--- config.mk ---
export PLATFORM = ihp-sg13g2
export DESIGN_NAME = id_ex_stage
export DESIGN_NICKNAME = d
export VERILOG_FILES = /design/src/rtl/id_ex_stage.sv
export SDC_FILE = /design/constraint.sdc
export NUM_CORES = 1
export LEC_CHECK = 0
export BUFFER_PORTS_ARGS = -buffer_cell sg13g2_buf_2
export CAP_MARGIN = 20
export CORE_MARGIN = 25
export CORE_UTILIZATION = 51
export CTS_BUF_LIST = sg13g2_buf_4
export DETAILED_ROUTE_END_ITERATION = 10
export HOLD_SLACK_MARGIN = 0.05
export MAX_ROUTING_LAYER = Metal4
export PLACE_DENSITY = 0.84
export SLEW_MARGIN = 20
export SYNTH_ARGS = -nofsm -noshare
export SYNTH_HDL_FRONTEND = slang
export SYNTH_SLANG_ARGS = --single-unit
--- constraint.sdc ---
create_clock -name clk -period 1.7 [get_ports clk]
set_input_delay 0.51 -clock clk [delete_from_list [all_inputs] [get_ports clk]]
set_output_delay 0.51 -clock clk [all_outputs]
set_load 0.005 [all_outputs]
--- src/rtl/id_ex_stage.sv ---
// ID/EX pipeline register: ALU control decode, operand select, load-use bubble insertion.
// Define ID_EX_FWD_EN to add EX/MEM and MEM/WB forwarding muxes on the registered operands.
module id_ex_stage #(
  parameter int unsigned word_size = 32,
  parameter int unsigned reg_bits  = 5
) (
  input  logic                 clk,
  input  logic                 rst,
  input  logic                 stall,
  input  logic                 flush,
  input  logic                 id_valid,
  input  logic [word_size-1:0] id_rs_data,
  input  logic [word_size-1:0] id_rt_data,
  input  logic [word_size-1:0] id_imm,
  input  logic [reg_bits-1:0]  id_rs,
  input  logic [reg_bits-1:0]  id_rt,
  input  logic [reg_bits-1:0]  id_rd,
  input  logic [1:0]           id_alu_op,
  input  logic [5:0]           id_funct,
  input  logic                 id_alu_src,
  input  logic                 id_reg_dst,
  input  logic                 id_reg_write,
  input  logic                 id_mem_read,
  input  logic                 id_mem_write,
  input  logic                 id_mem_to_reg,
`ifdef ID_EX_FWD_EN
  input  logic                 mem_fwd_we,
  input  logic [reg_bits-1:0]  mem_fwd_reg,
  input  logic [word_size-1:0] mem_fwd_data,
  input  logic                 wb_fwd_we,
  input  logic [reg_bits-1:0]  wb_fwd_reg,
  input  logic [word_size-1:0] wb_fwd_data,
`endif
  output logic                 hazard_stall,
  output logic                 ex_valid,
  output logic [3:0]           ex_alu_ctrl,
  output logic [word_size-1:0] ex_data1,
  output logic [word_size-1:0] ex_data2,
  output logic [word_size-1:0] ex_store_data,
  output logic [reg_bits-1:0]  ex_write_reg,
  output logic [reg_bits-1:0]  ex_rs,
  output logic [reg_bits-1:0]  ex_rt,
  output logic                 ex_reg_write,
  output logic                 ex_mem_read,
  output logic                 ex_mem_write,
  output logic                 ex_mem_to_reg,
  output logic                 ex_illegal
);

  logic                 valid_q, alu_src_q, reg_write_q, mem_read_q, mem_write_q;
  logic                 mem_to_reg_q, illegal_q;
  logic [3:0]           alu_ctrl_q;
  logic [word_size-1:0] rs_data_q, rt_data_q, imm_q;
  logic [reg_bits-1:0]  write_reg_q, rs_q, rt_q;

  logic [3:0]           alu_code;
  logic                 illegal;
  logic                 bubble;
  logic [word_size-1:0] rs_val, rt_val;

  always_comb begin
    alu_code = 4'b0010;
    illegal  = 1'b0;
    unique case (id_alu_op)
      2'b00: alu_code = 4'b0010;
      2'b01: alu_code = 4'b0110;
      2'b10: begin
        case (id_funct)
          6'b100000: alu_code = 4'b0010;
          6'b100010: alu_code = 4'b0110;
          6'b100100: alu_code = 4'b0000;
          6'b100101: alu_code = 4'b0001;
          6'b100111: alu_code = 4'b1100;
          6'b101010: alu_code = 4'b0111;
          default:   illegal  = 1'b1;
        endcase
      end
      2'b11: illegal = 1'b1;
    endcase
  end

  // Load-use: the load in EX cannot supply its value in time for the consumer in ID.
  assign hazard_stall = valid_q & mem_read_q & (write_reg_q != '0) & id_valid &
                        ((write_reg_q == id_rs) | (write_reg_q == id_rt)) & ~flush;

  // rst and flush beat stall; a hazard bubble only lands when the stage is not held.
  assign bubble = rst | flush | (~stall & hazard_stall);

  always_ff @(posedge clk) begin
    if (bubble) begin
      valid_q      <= 1'b0;
      alu_ctrl_q   <= 4'b0000;
      rs_data_q    <= '0;
      rt_data_q    <= '0;
      imm_q        <= '0;
      alu_src_q    <= 1'b0;
      write_reg_q  <= '0;
      rs_q         <= '0;
      rt_q         <= '0;
      reg_write_q  <= 1'b0;
      mem_read_q   <= 1'b0;
      mem_write_q  <= 1'b0;
      mem_to_reg_q <= 1'b0;
      illegal_q    <= 1'b0;
    end else if (!stall) begin
      valid_q      <= id_valid;
      alu_ctrl_q   <= alu_code;
      rs_data_q    <= id_rs_data;
      rt_data_q    <= id_rt_data;
      imm_q        <= id_imm;
      alu_src_q    <= id_alu_src;
      write_reg_q  <= id_reg_dst ? id_rd : id_rt;
      rs_q         <= id_rs;
      rt_q         <= id_rt;
      reg_write_q  <= id_reg_write & id_valid;
      mem_read_q   <= id_mem_read & id_valid;
      mem_write_q  <= id_mem_write & id_valid;
      mem_to_reg_q <= id_mem_to_reg & id_valid;
      illegal_q    <= illegal & id_valid;
    end
  end

`ifdef ID_EX_FWD_EN
  // The younger result (EX/MEM) wins over MEM/WB; r0 is never forwarded.
  always_comb begin
    rs_val = rs_data_q;
    rt_val = rt_data_q;
    if (mem_fwd_we && mem_fwd_reg != '0 && mem_fwd_reg == rs_q) begin
      rs_val = mem_fwd_data;
    end else if (wb_fwd_we && wb_fwd_reg != '0 && wb_fwd_reg == rs_q) begin
      rs_val = wb_fwd_data;
    end
    if (mem_fwd_we && mem_fwd_reg != '0 && mem_fwd_reg == rt_q) begin
      rt_val = mem_fwd_data;
    end else if (wb_fwd_we && wb_fwd_reg != '0 && wb_fwd_reg == rt_q) begin
      rt_val = wb_fwd_data;
    end
  end
`else
  assign rs_val = rs_data_q;
  assign rt_val = rt_data_q;
`endif

  assign ex_valid      = valid_q;
  assign ex_alu_ctrl   = alu_ctrl_q;
  assign ex_data1      = rs_val;
  assign ex_data2      = alu_src_q ? imm_q : rt_val;
  assign ex_store_data = rt_val;
  assign ex_write_reg  = write_reg_q;
  assign ex_rs         = rs_q;
  assign ex_rt         = rt_q;
  assign ex_reg_write  = reg_write_q;
  assign ex_mem_read   = mem_read_q;
  assign ex_mem_write  = mem_write_q;
  assign ex_mem_to_reg = mem_to_reg_q;
  assign ex_illegal    = illegal_q;

endmodule

== After elaboration in Yosys (flattened, before gate mapping) ==
Cells that the tools add are included.

* Eq/ne operators: 11
* Multiplexer cells: 6
* Bitwise logic cells: 16
* Reductions and logical operators: 2

{| class="wikitable"
|+ Operator list
! cell !! number
|-
| $eq 6x6->1 const B || 6
|-
| $mux 32 || 1
|-
| $pmux 4 s5 || 1
|-
| $and 1x1->1 || 11
|-
| $eq 5x5->1 || 2
|-
| $pmux 4 s2 || 1
|-
| $reduce_or 6->1 || 1
|-
| $mux 5 || 1
|-
| $reduce_bool 5->1 || 1
|-
| $eq 2x2->1 const B || 2
|-
| $or 1x1->1 || 3
|-
| $eq 2x1->1 const B || 1
|-
| $not 1->1 || 2
|-
| $pmux 1 s2 || 1
|-
| $mux 1 || 1
|}

* Bits in registers: 122
* Output and inout bits: 122

== Logic depth before layout (Yosys ltp) ==
Gate-level depths: netlist (run 1).

* Depth in word-level cells: 7
* Depth in mapped cells: 8
* Gate-level depth less buffers: 5

== Worst setup path after synthesis (run 1) ==
OpenSTA, ideal clock, no wires.

* Path type: input to output
* Start point: input id_rs[4]
* End point: output hazard_stall
* Arrival: 1057 ps
* Slack: 133 ps
* Cell stages on the path: 5
* Buffers on the path: 1
* Path through: xor2_1 -> nor3_2 -> a22oi_1 -> nor2_2 -> buf_2

* Word-level cells in the longest chain between the ends: 4

{| class="wikitable"
|+ RTL lines
! what !! RTL line !! source
|-
| start: declaration || 15 || <nowiki>input logic [reg_bits-1:0] id_rs,</nowiki>
|-
| $eq 5x5->1 || 84 || <nowiki>((write_reg_q == id_rs) | (write_reg_q == id_rt)) & ~flush;</nowiki>
|-
| $or 1x1->1 || 84 ||
|-
| $and 1x1->1 || 83 || <nowiki>assign hazard_stall = valid_q & mem_read_q & (write_reg_q != '0) & id_valid &</nowiki>
|-
| $and 1x1->1 || 84 ||
|-
| end: declaration || 34 || <nowiki>output logic hazard_stall,</nowiki>
|}

No other way between the ends.

== Worst setup path after layout (run 1) ==
* Start point: register write_reg_q[3] (netlist: ex_write_reg[3])
* End point: output hazard_stall

* Word-level cells in the longest chain between the ends: 5

{| class="wikitable"
|+ RTL lines
! what !! RTL line !! source
|-
| start: declaration || 54 || <nowiki>logic [reg_bits-1:0] write_reg_q, rs_q, rt_q;</nowiki>
|-
| start signal: assignment || 112 || <nowiki>write_reg_q <= id_reg_dst ? id_rd : id_rt;</nowiki>
|-
| $reduce_bool 5->1 || 83 ||
|-
| $and 1x1->1 (2 in a row) || 83 ||
|-
| $and 1x1->1 (*) || 83 ||
|-
| $and 1x1->1 (*) || 84 ||
|}

Every way passes the cells marked *; elsewhere a longest branch is shown, timed or not.

==> results of run 1 <==
-- cell families (layout without fill, tap and decap cells) --
group / after synthesis / after routing / share of synthesized area (%)
AOI/OAI and AO/OA: 133 / 133 / 11.7
xor gates and xnor gates: 10 / 10 / 1.40
buffers and inverters: 146 / 476 / 10.9
DFF: 122 / 122 / 57.8
muxes: 32 / 32 / 5.61
other: 1 / 122 / 0.0702
and+or+nand+nor: 165 / 165 / 12.5
-- worst max-delay path, stage by stage, from the launching register on --
cell and delay, ns:
dfrbpq_2 0.22, xor2_1 0.12, nor3_2 0.11, a22oi_1 0.12, nor2_2 0.07, buf_2 0.09
-- cells in the mapped netlist (all sizes together) --
master / number / area (sq um)
nor3: 4 / 58.1
a21o: 1 / 12.7
nor4: 2 / 21.8
nand2b: 3 / 27.2
dfrbpq: 122 / 5980
nand4: 3 / 32.7
nor2: 5 / 43.5
a22oi: 2 / 21.7
xor2: 10 / 145
o21ai: 129 / 1170
nand3: 16 / 145
and2: 3 / 27.2
mux2: 32 / 581
nand2: 126 / 914
nor2b: 3 / 27.2
a21oi: 1 / 9.07
inv: 111 / 604
tiehi: 1 / 7.26
buf: 35 / 521
-- worst paths after layout --
path | startpoint | endpoint | slack [ns] | depth (start not counted)
worst min register to register | ex_data1[3] | ex_data1[3] | 0.28 | 2
worst max-delay path | ex_write_reg[3] | hazard_stall | 0.08 | 5
worst min-delay path | ex_data1[3] | ex_data1[3] | 0.28 | 2
worst max register to register | ex_write_reg[3] | ex_data1[25] | 0.40 | 8
-- per-stage QoR --
stage          area, sq um  total power (W)  std cells  hold WS (ns)
6_report             14400          0.00628       1060         0.284
5_1_grt              14400          0.00651       1060         0.264
4_1_cts              14300          0.00629       1058         0.286
3_5_place_dp         13600          0.00448       1003         0.275
3_3_place_gp         13600          0.00447       1003         0.270
2_1_floorplan        11200          0.00425        730         0.263
-- per-layer routing --
| layer | vias up | wire [microns] | GRT usage, % |
|---|---|---|---|
| Metal2 | 2251 | 14200 | 23.8 |
| Metal3 | 96 | 11400 | 14.6 |
| Metal4 | 0 | 629 | 0 |
| Metal1 | 2800 | - | - |
| Metal5 | - | 0 | - |
-- what timing repair did --
| action | 4_1_cts | 5_1_grt |
|---|---|---|
| endpoints found under the setup margin | 21 | 9 |
| gates resized for setup | 4 | 5 |
| pin swaps | 0 | 4 |
| setup buffers | 0 | 2 |
-- layout make-up --
cell class | instances | area (sq um)
clock buffer | 49 | 711
clock inverter | 6 | 32.7
fill | 941 | 5450
inverter | 111 | 604
multi-input combinational | 340 | 3240
sequential | 122 | 5990
tie | 122 | 885
timing repair buffer | 310 | 2890
-- power groups by stage --
stage,Clock (W),Sequential (W),Combinational [W]
floorplan,0,0.00405,0.000199
global placement,0,0.00406,0.000405
detailed placement,0,0.00406,0.000414
CTS,0.00185,0.00402,0.000417
global route,0.00202,0.00403,0.000470
finish,0.00183,0.00402,0.000423
==> results.sh, run 1 <==
export IMPL_status="finished with violations"
export IMPL_failed_checks="fanout limit"
export IMPL_finalSetupViolCount=0
export IMPL_dp_hpwl_microns=21600
export IMPL_vias=5147
export IMPL_htree_levels=5
export IMPL_initial_core_util_pct=52.2
export IMPL_switching_share_pct=16.3
export IMPL_dr_pass1_iters=4
export IMPL_period_minus_slack_ns=1.62
export IMPL_mostFrequentLayoutCells="buf_2, o21ai_1, nand2_1"
export IMPL_io_pins=252
export IMPL_hold_buffers=0
export IMPL_clk_path_buf_depth=3
export IMPL_cts_buffers=49
export IMPL_cp_start_kind="flip-flop"
export IMPL_grt_start_max_net_pins=17
export IMPL_yosysUniqueCellTypes=25
export IMPL_p_int_w=0.00526
export IMPL_coreArea_sq_mm=0.0198
export IMPL_routedWlPerCell_microns=24.7
export IMPL_critPathMaxFanout=5
export IMPL_ys_seq_area_share_pct=57.8
export IMPL_yosys_warnings=1
export IMPL_hold_viol_final=0
export IMPL_endpoint_kind="output pin"
export IMPL_tap_cells=0
export IMPL_vias_per_cell=4.86
export IMPL_worst_slack_ns=0.0846
export IMPL_clock_sinks=122
export IMPL_dieArea_sq_mm=0.0370
export IMPL_netlist_area_sq_mm=0.0103
export IMPL_period_share_pct=95.0
export IMPL_first_iter_violations=279
export IMPL_ir_worst_vdd_mv=10.4
export IMPL_drc=0
export IMPL_clock_power_share_pct=29.2
export IMPL_cp_arrival_ns=1.11
export IMPL_finalSetupTns_ns=0
export IMPL_path_class="flip-flop to output pin"
export IMPL_antenna_found_initial=0
export IMPL_syn_inst=609
export IMPL_worstSkewPairLatency_ns=0.38
export IMPL_cts_reportedPaths_clkPinSlew_ns=0.04
export IMPL_layout_cells_most_common="buf_2"
export IMPL_fmax_mhz=619
export IMPL_fp_dieH_microns=192
export IMPL_ys_ff_latch=122
export IMPL_combinationalPowerShare_pct=6.7
export IMPL_groute_usage_overall_pct=13.0
export IMPL_skew_ns=0.0125
export IMPL_drv_fanout=1
export IMPL_gp_congestion=0.738
export IMPL_hp_class="flip-flop to flip-flop"
export IMPL_maxCapViolCount=0
export IMPL_p_leak_nw=432
export IMPL_fp_row_count=37
export IMPL_cts_root_buf="buf_4"
export IMPL_drt_wl_total_microns=26200
export IMPL_drive_above_1_share_pct=31.7
export IMPL_slew_headroom_pct=86.2
export IMPL_fin_util_pct=72.5
export IMPL_critical_path_required_ns=1.19
export IMPL_rsz0062_at_grt="yes"
export IMPL_grt_pass1_wl_microns=38300
export IMPL_powerDensity_mw_per_mm2=438
export IMPL_overflow=0
export IMPL_die_w_microns=192
export IMPL_p_sw_w=0.00102
export IMPL_fin_nets=1186
export IMPL_cts_tree="built"
export IMPL_synth_avg_cell_area_sq_um=17.0
export IMPL_worstMarginPinSlew_ns=0.346
export IMPL_n_antenna_cell=0
export IMPL_pre_cts_ws_ns=0.0236
export IMPL_report_final_slew_viol_count=0
export IMPL_seqPwrFrac_pct=64.1
export IMPL_grt_pass1_vias=5361
export IMPL_portBuffers=251
export IMPL_drtAntennaViolNets=0
export IMPL_syn_to_final_growth_pct=38.7
No activity file was read; power rests on OpenSTA's default activity.
==> inputs of run 2 (changes only) <==
- ABC_AREA: not set -> 1
- CORE_UTILIZATION: 51 -> 52
- PLACE_DENSITY: 0.84 -> 0.83
==> run 2 against run 1 <==
Compared with the run above:
- clock power barely moved
- critical endpoint unchanged
- via count shrank 7.2%
- final cell count is 8.2% lower
- synthesized area up 11%
- highest routed layer unchanged
- combinational power rose by 57%
- clock-buffer cell count unchanged
- synthesized cell count shrank 14%
- the run still ends with fanout limit unresolved
- die area rose by 6.7%
- worst hold slack improved by 0.084 ns
==> results.sh, run 2 <==
export IMPL_status="finished with violations"
export IMPL_failed_checks="fanout limit"
export IMPL_tap_cells=0
export IMPL_stdcell_area_sq_mm=0.0153
export IMPL_crit_top_cell="nand2_2"
export IMPL_report_final_slew_viol_count=0
export IMPL_synthTopCellsByCount="mux2_1, dfrbpq_1, nor2b_2"
export IMPL_cts_reportedPaths_clkPinSlew_ns=0.04
export IMPL_fillers=955
export IMPL_initial_core_util_pct=54.0
export IMPL_total_power_w=0.00653
export IMPL_layout_cells_most_common="buf_2"
export IMPL_synth_avg_cell_area_sq_um=21.9
export IMPL_syn_inst=525
export IMPL_htree_levels=5
export IMPL_ir_worst_vdd_mv=5.27
export IMPL_hold_buffers=0
export IMPL_die_w_microns=199
export IMPL_drc=0
export IMPL_drv_fanout=1
export IMPL_yosys_area_top_type="dfrbpq_1"
export IMPL_syn_to_final_growth_pct=32.8
export IMPL_fin_nets=1099
export IMPL_cpPeakStageDelay_ns=0.22
export IMPL_worstMarginPinSlew_ns=0.282
export IMPL_dp_hpwl_microns=22700
export IMPL_endpoint_kind="output pin"
export IMPL_drtAntennaViolNets=0
export IMPL_whs_path_depth=3
export IMPL_vias_per_cell=4.91
export IMPL_worst_slack_ns=0.0565
export IMPL_clock_sinks=122
export IMPL_drt_wl_total_microns=27200
export IMPL_coreArea_sq_mm=0.0213
export IMPL_portBuffers=251
export IMPL_gp_congestion=0.745
export IMPL_skew_ns=0.0136
export IMPL_rsz0062_at_grt="yes"
export IMPL_cp_arrival_ns=1.13
export IMPL_critical_path_required_ns=1.19
export IMPL_r2r_cells=12
export IMPL_overflow=0
export IMPL_fp_row_count=38
export IMPL_slew_headroom_pct=88.8
export IMPL_dieArea_sq_mm=0.0395
export IMPL_synth_top_area_share_pct=51.9
export IMPL_grt_pass1_wl_microns=40000
export IMPL_worstSkewPairLatency_ns=0.39
export IMPL_mostFrequentLayoutCells="buf_2, mux2_1, tiehi"
export IMPL_yosys_warnings=1
export IMPL_fmax_mhz=608
export IMPL_synth_area_leaders="dfrbpq_1, mux2_1, nor2b_2, buf_16, nor2b_1"
export IMPL_hp_class="flip-flop to flip-flop"
export IMPL_grt_pass1_vias=5423
export IMPL_drive_above_1_share_pct=43.6
export IMPL_antenna_found_initial=0
export IMPL_fp_dieH_microns=199
export IMPL_ys_ff_latch=122
export IMPL_ys_seq_area_share_pct=51.9
export IMPL_yosysUniqueCellTypes=28
export IMPL_cts_root_buf="buf_4"
export IMPL_finalSetupViolCount=0
export IMPL_n_antenna_cell=0
export IMPL_crit_chain="xnor2_1 > nand2_1 > nor2_2 > nand2_2 > nand2_2 > and2_1 > buf_2"
export IMPL_io_pins=252
export IMPL_cp_top_family="simple AND/OR/NAND/NOR gates"
export IMPL_groute_usage_overall_pct=12.7
export IMPL_routedWlPerCell_microns=27.9
export IMPL_period_minus_slack_ns=1.64
export IMPL_hold_viol_final=0
export IMPL_grt_start_max_net_pins=17
export IMPL_cts_tree="built"
export IMPL_cts_buffers=49
export IMPL_yosys_most_used_dff="dfrbpq_1"
export IMPL_dr_pass1_iters=4
export IMPL_critPathSlowestCell="dfrbpq_2"
export IMPL_worst_path_stages=7
export IMPL_cp_num_buf_inv=1
export IMPL_finalSetupTns_ns=0
export IMPL_p_leak_nw=488
export IMPL_netlist_area_sq_mm=0.0115
export IMPL_clk_path_buf_depth=3
export IMPL_pre_cts_ws_ns=-0.0598
export IMPL_place_area_sq_mm=0.0145
export IMPL_critPathMaxFanout=5
export IMPL_cp_start_kind="flip-flop"
export IMPL_dpl_cell_count=915
export IMPL_vias=4778
export IMPL_maxCapViolCount=0
export IMPL_period_share_pct=96.7
export IMPL_first_iter_violations=177
export IMPL_powerDensity_mw_per_mm2=427
export IMPL_layout_cells_non_filler=973
export IMPL_synth_most_common_cell="mux2_1"
export IMPL_path_class="flip-flop to output pin"
run 2: power breakdown:
group	switching, W	internal (W)
Combinational	0.000253	0.000411
Clock	0.000778	0.00106
Sequential	0.0000363	0.00399
run 2: stage by stage:
stage	util, %	hold WS (ns)
6_report	71.8	0.367
5_1_grt	71.8	0.343
4_1_cts	71.6	0.352
3_5_place_dp	68.1	0.361
3_3_place_gp	68.0	0.348
2_1_floorplan	-	0.340
run 2: worst register-to-register path, delay by kind of cell, from the launching register on:
family	cells	stage delay (ns)
XOR/XNOR	1	0.11
buffers and inverters	4	0.48
flip-flops	1	0.22
AND/OR/NAND/NOR	7	0.52
run 2: metal layers:
layer / vias to the layer above / global-route usage (%) / wire length (microns)
Metal3: 51 / 14.9 / 12300
Metal2: 2120 / 22.5 / 14600
Metal1: 2607 / - / -
Metal4: 0 / 0 / 238
Metal5: - / - / 0
run 2: cells by family after synthesis:
kind of cell           after synthesis  synth area share, %
AND/OR/NAND/NOR                    176                 16.0
multiplexers                       137                 21.6
flip-flops                         122                 51.9
buffers and inverters               53                 7.01
AO/OA/AOI/OAI                       26                 2.13
XOR/XNOR                            10                 1.26
other                                1               0.0630
run 2: final cells by class:
type | count | area [sq um] | area share (%)
Tie cell | 122 | 885 | 5.79
Clock inverter | 6 | 32.7 | 0.214
Timing Repair Buffer | 306 | 2850 | 18.6
Clock buffer | 49 | 711 | 4.65
Multi-Input combinational cell | 349 | 4720 | 30.9
Inverter | 19 | 105 | 0.688
Sequential cell | 122 | 5990 | 39.1
run 2: path summary, 6_finish.rpt:
kind | startpoint | end | slack [ns]
worst max register to register | ex_write_reg[4] | ex_data1[4] | 0.25
worst min register to register | ex_mem_write | ex_mem_write | 0.37
worst min-delay path | ex_mem_write | ex_mem_write | 0.37
worst max-delay path | ex_write_reg[4] | hazard_stall | 0.06
run 2: repair_timing:
item	4_1_cts	5_1_grt
setup endpoints to repair	1	20
pin swaps	1	6
gates resized for setup	1	7
setup buffers	0	3
==> inputs of run 3 (changes only) <==
- GPL_TIMING_DRIVEN: not set -> 0
==> run 3 against run 2 <==
Compared with the run above:
- the run still ends with fanout limit unresolved
- die area unchanged
- total power up 1.1%
- sequential share of layout area down 1.3 points
- via count up 3.6%
- critical path type unchanged
==> results.sh, run 3 (synthesis gave the netlist of run 2 again) <==
export IMPL_drtAntennaViolNets=0
export IMPL_r2r_start="ex_write_reg[0]"
export IMPL_finalSetupTns_ns=0
export IMPL_worstHoldEndpoint="ex_rt[4]"
export IMPL_status="finished with violations"
export IMPL_report_final_slew_viol_count=0
export IMPL_dieArea_sq_mm=0.0395
export IMPL_fin_nets=1115
export IMPL_portBuffers=249
export IMPL_groute_usage_overall_pct=13.4
export IMPL_rrSetupSlack_ns=0.08
export IMPL_worstMarginPinSlew_ns=0.300
export IMPL_cts_tree="built"
export IMPL_powerDensity_mw_per_mm2=418
export IMPL_routedWlPerCell_microns=29.3
export IMPL_hold_buffers=0
export IMPL_cp_start_kind="flip-flop"
export IMPL_reg2reg_to="ex_store_data[12]"
export IMPL_cts_buffers=49
export IMPL_antenna_found_initial=0
export IMPL_cts_reportedPaths_clkPinSlew_ns=0.04
export IMPL_syn_to_final_growth_pct=37.2
export IMPL_cts_root_buf="buf_4"
export IMPL_clk_path_buf_depth=3
export IMPL_skew_ns=0.0119
export IMPL_dp_hpwl_microns=23900
export IMPL_layout_cells_most_common="buf_2"
export IMPL_endpoint_kind="output pin"
export IMPL_htree_levels=5
export IMPL_path_class="flip-flop to output pin"
export IMPL_p_leak_nw=469
export IMPL_die_w_microns=199
export IMPL_cp_arrival_ns=1.13
export IMPL_fmax_mhz=611
export IMPL_overflow=0
export IMPL_drc=0
export IMPL_coreArea_sq_mm=0.0213
export IMPL_vias=4949
export IMPL_period_minus_slack_ns=1.64
export IMPL_grt_pass1_vias=5492
export IMPL_tap_cells=0
export IMPL_mostFrequentLayoutCells="buf_2, mux2_1, tiehi"
export IMPL_fp_dieH_microns=199
export IMPL_grt_start_max_net_pins=17
export IMPL_dr_pass1_iters=4
export IMPL_drv_fanout=1
export IMPL_grt_pass1_wl_microns=42000
export IMPL_whs_path_depth=3
export IMPL_finalSetupViolCount=0
export IMPL_failed_checks="fanout limit"
export IMPL_gp_congestion=0.748
export IMPL_worstSkewPairLatency_ns=0.38
export IMPL_total_power_w=0.00660
export IMPL_vias_per_cell=5.00
export IMPL_n_antenna_cell=0
export IMPL_drive_above_1_share_pct=42.7
export IMPL_drt_wl_total_microns=28900
export IMPL_critical_path_required_ns=1.19
export IMPL_critPathMaxFanout=5
export IMPL_hold_start="ex_rt[4]"
export IMPL_period_share_pct=96.3
export IMPL_hold_viol_final=0
export IMPL_slew_headroom_pct=88.0
export IMPL_io_pins=252
export IMPL_clock_sinks=122
export IMPL_r2r_cells=13
export IMPL_hp_class="flip-flop to flip-flop"
export IMPL_first_iter_violations=236
export IMPL_rsz0062_at_grt="yes"
export IMPL_maxCapViolCount=0
export IMPL_ir_worst_vdd_mv=13.9
export IMPL_initial_core_util_pct=54.0
export IMPL_fp_row_count=38
-- run 3: power breakdown --
group          internal [W]  switching, W
clock network       0.00106      0.000788
logic              0.000454      0.000273
registers           0.00399     0.0000369
-- run 3: critical path, stage by stage, from the launching register on --
cell      delay, ns
dfrbpq_2       0.21
buf_1          0.08
nor3_1         0.17
a21oi_2        0.10
and2_1         0.09
buf_2          0.08
-- run 3: per-stage QoR --
stage / instance area [sq um] / hold WS [ns] / instances / worst slack (ns) / utilization (%)
after detailed placement: 14900 / 0.351 / 926 / -0.650 / 69.8
after CTS: 15700 / 0.357 / 982 / 0.00931 / 73.5
after global routing: 15800 / 0.332 / 989 / -0.0171 / 74.2
after floorplan: 12400 / 0.340 / 646 / 0.312 / -
after global placement: 14700 / 0.346 / 895 / 0.102 / 68.8
final: 15800 / 0.363 / 989 / 0.0623 / 74.2
-- run 3: layer usage --
layer	wire, microns	GRT usage (%)	up-vias
Metal5	0	-	-
Metal4	200	0	0
Metal2	15800	24.0	2257
Metal1	-	-	2642
Metal3	12900	15.6	50
-- run 3: worst max-delay path by stage --
stage                                from  slack (ns)  cells after the start           endpoint
final                     ex_write_reg[0]        0.06                      5       hazard_stall
after floorplan                  id_rs[4]        0.31                      6       hazard_stall
after CTS                       alu_src_q       0.009                      4       ex_data2[15]
after global placement          alu_src_q        0.10                      4        ex_data2[0]
after detailed placement         id_rt[0]       -0.65                     14  ex_store_data[12]
after global routing      ex_write_reg[0]       -0.02                      7       hazard_stall
-- run 3: final cells by class --
type | count | area, sq um
Timing Repair Buffer | 289 | 2610
Buffer | 33 | 744
Inverter | 19 | 105
Clock inverter | 6 | 32.7
Multi-Input combinational cell | 349 | 4730
Tie cell | 122 | 885
Clock buffer | 49 | 711
Sequential cell | 122 | 5990
Fill cell | 910 | 5510
-- run 3: timing repair --
item                                    in CTS  in global routing
setup buffers                                2                  7
pin swaps                                    0                  3
endpoints found under the setup margin     100                 80
resized for setup                           11                 13
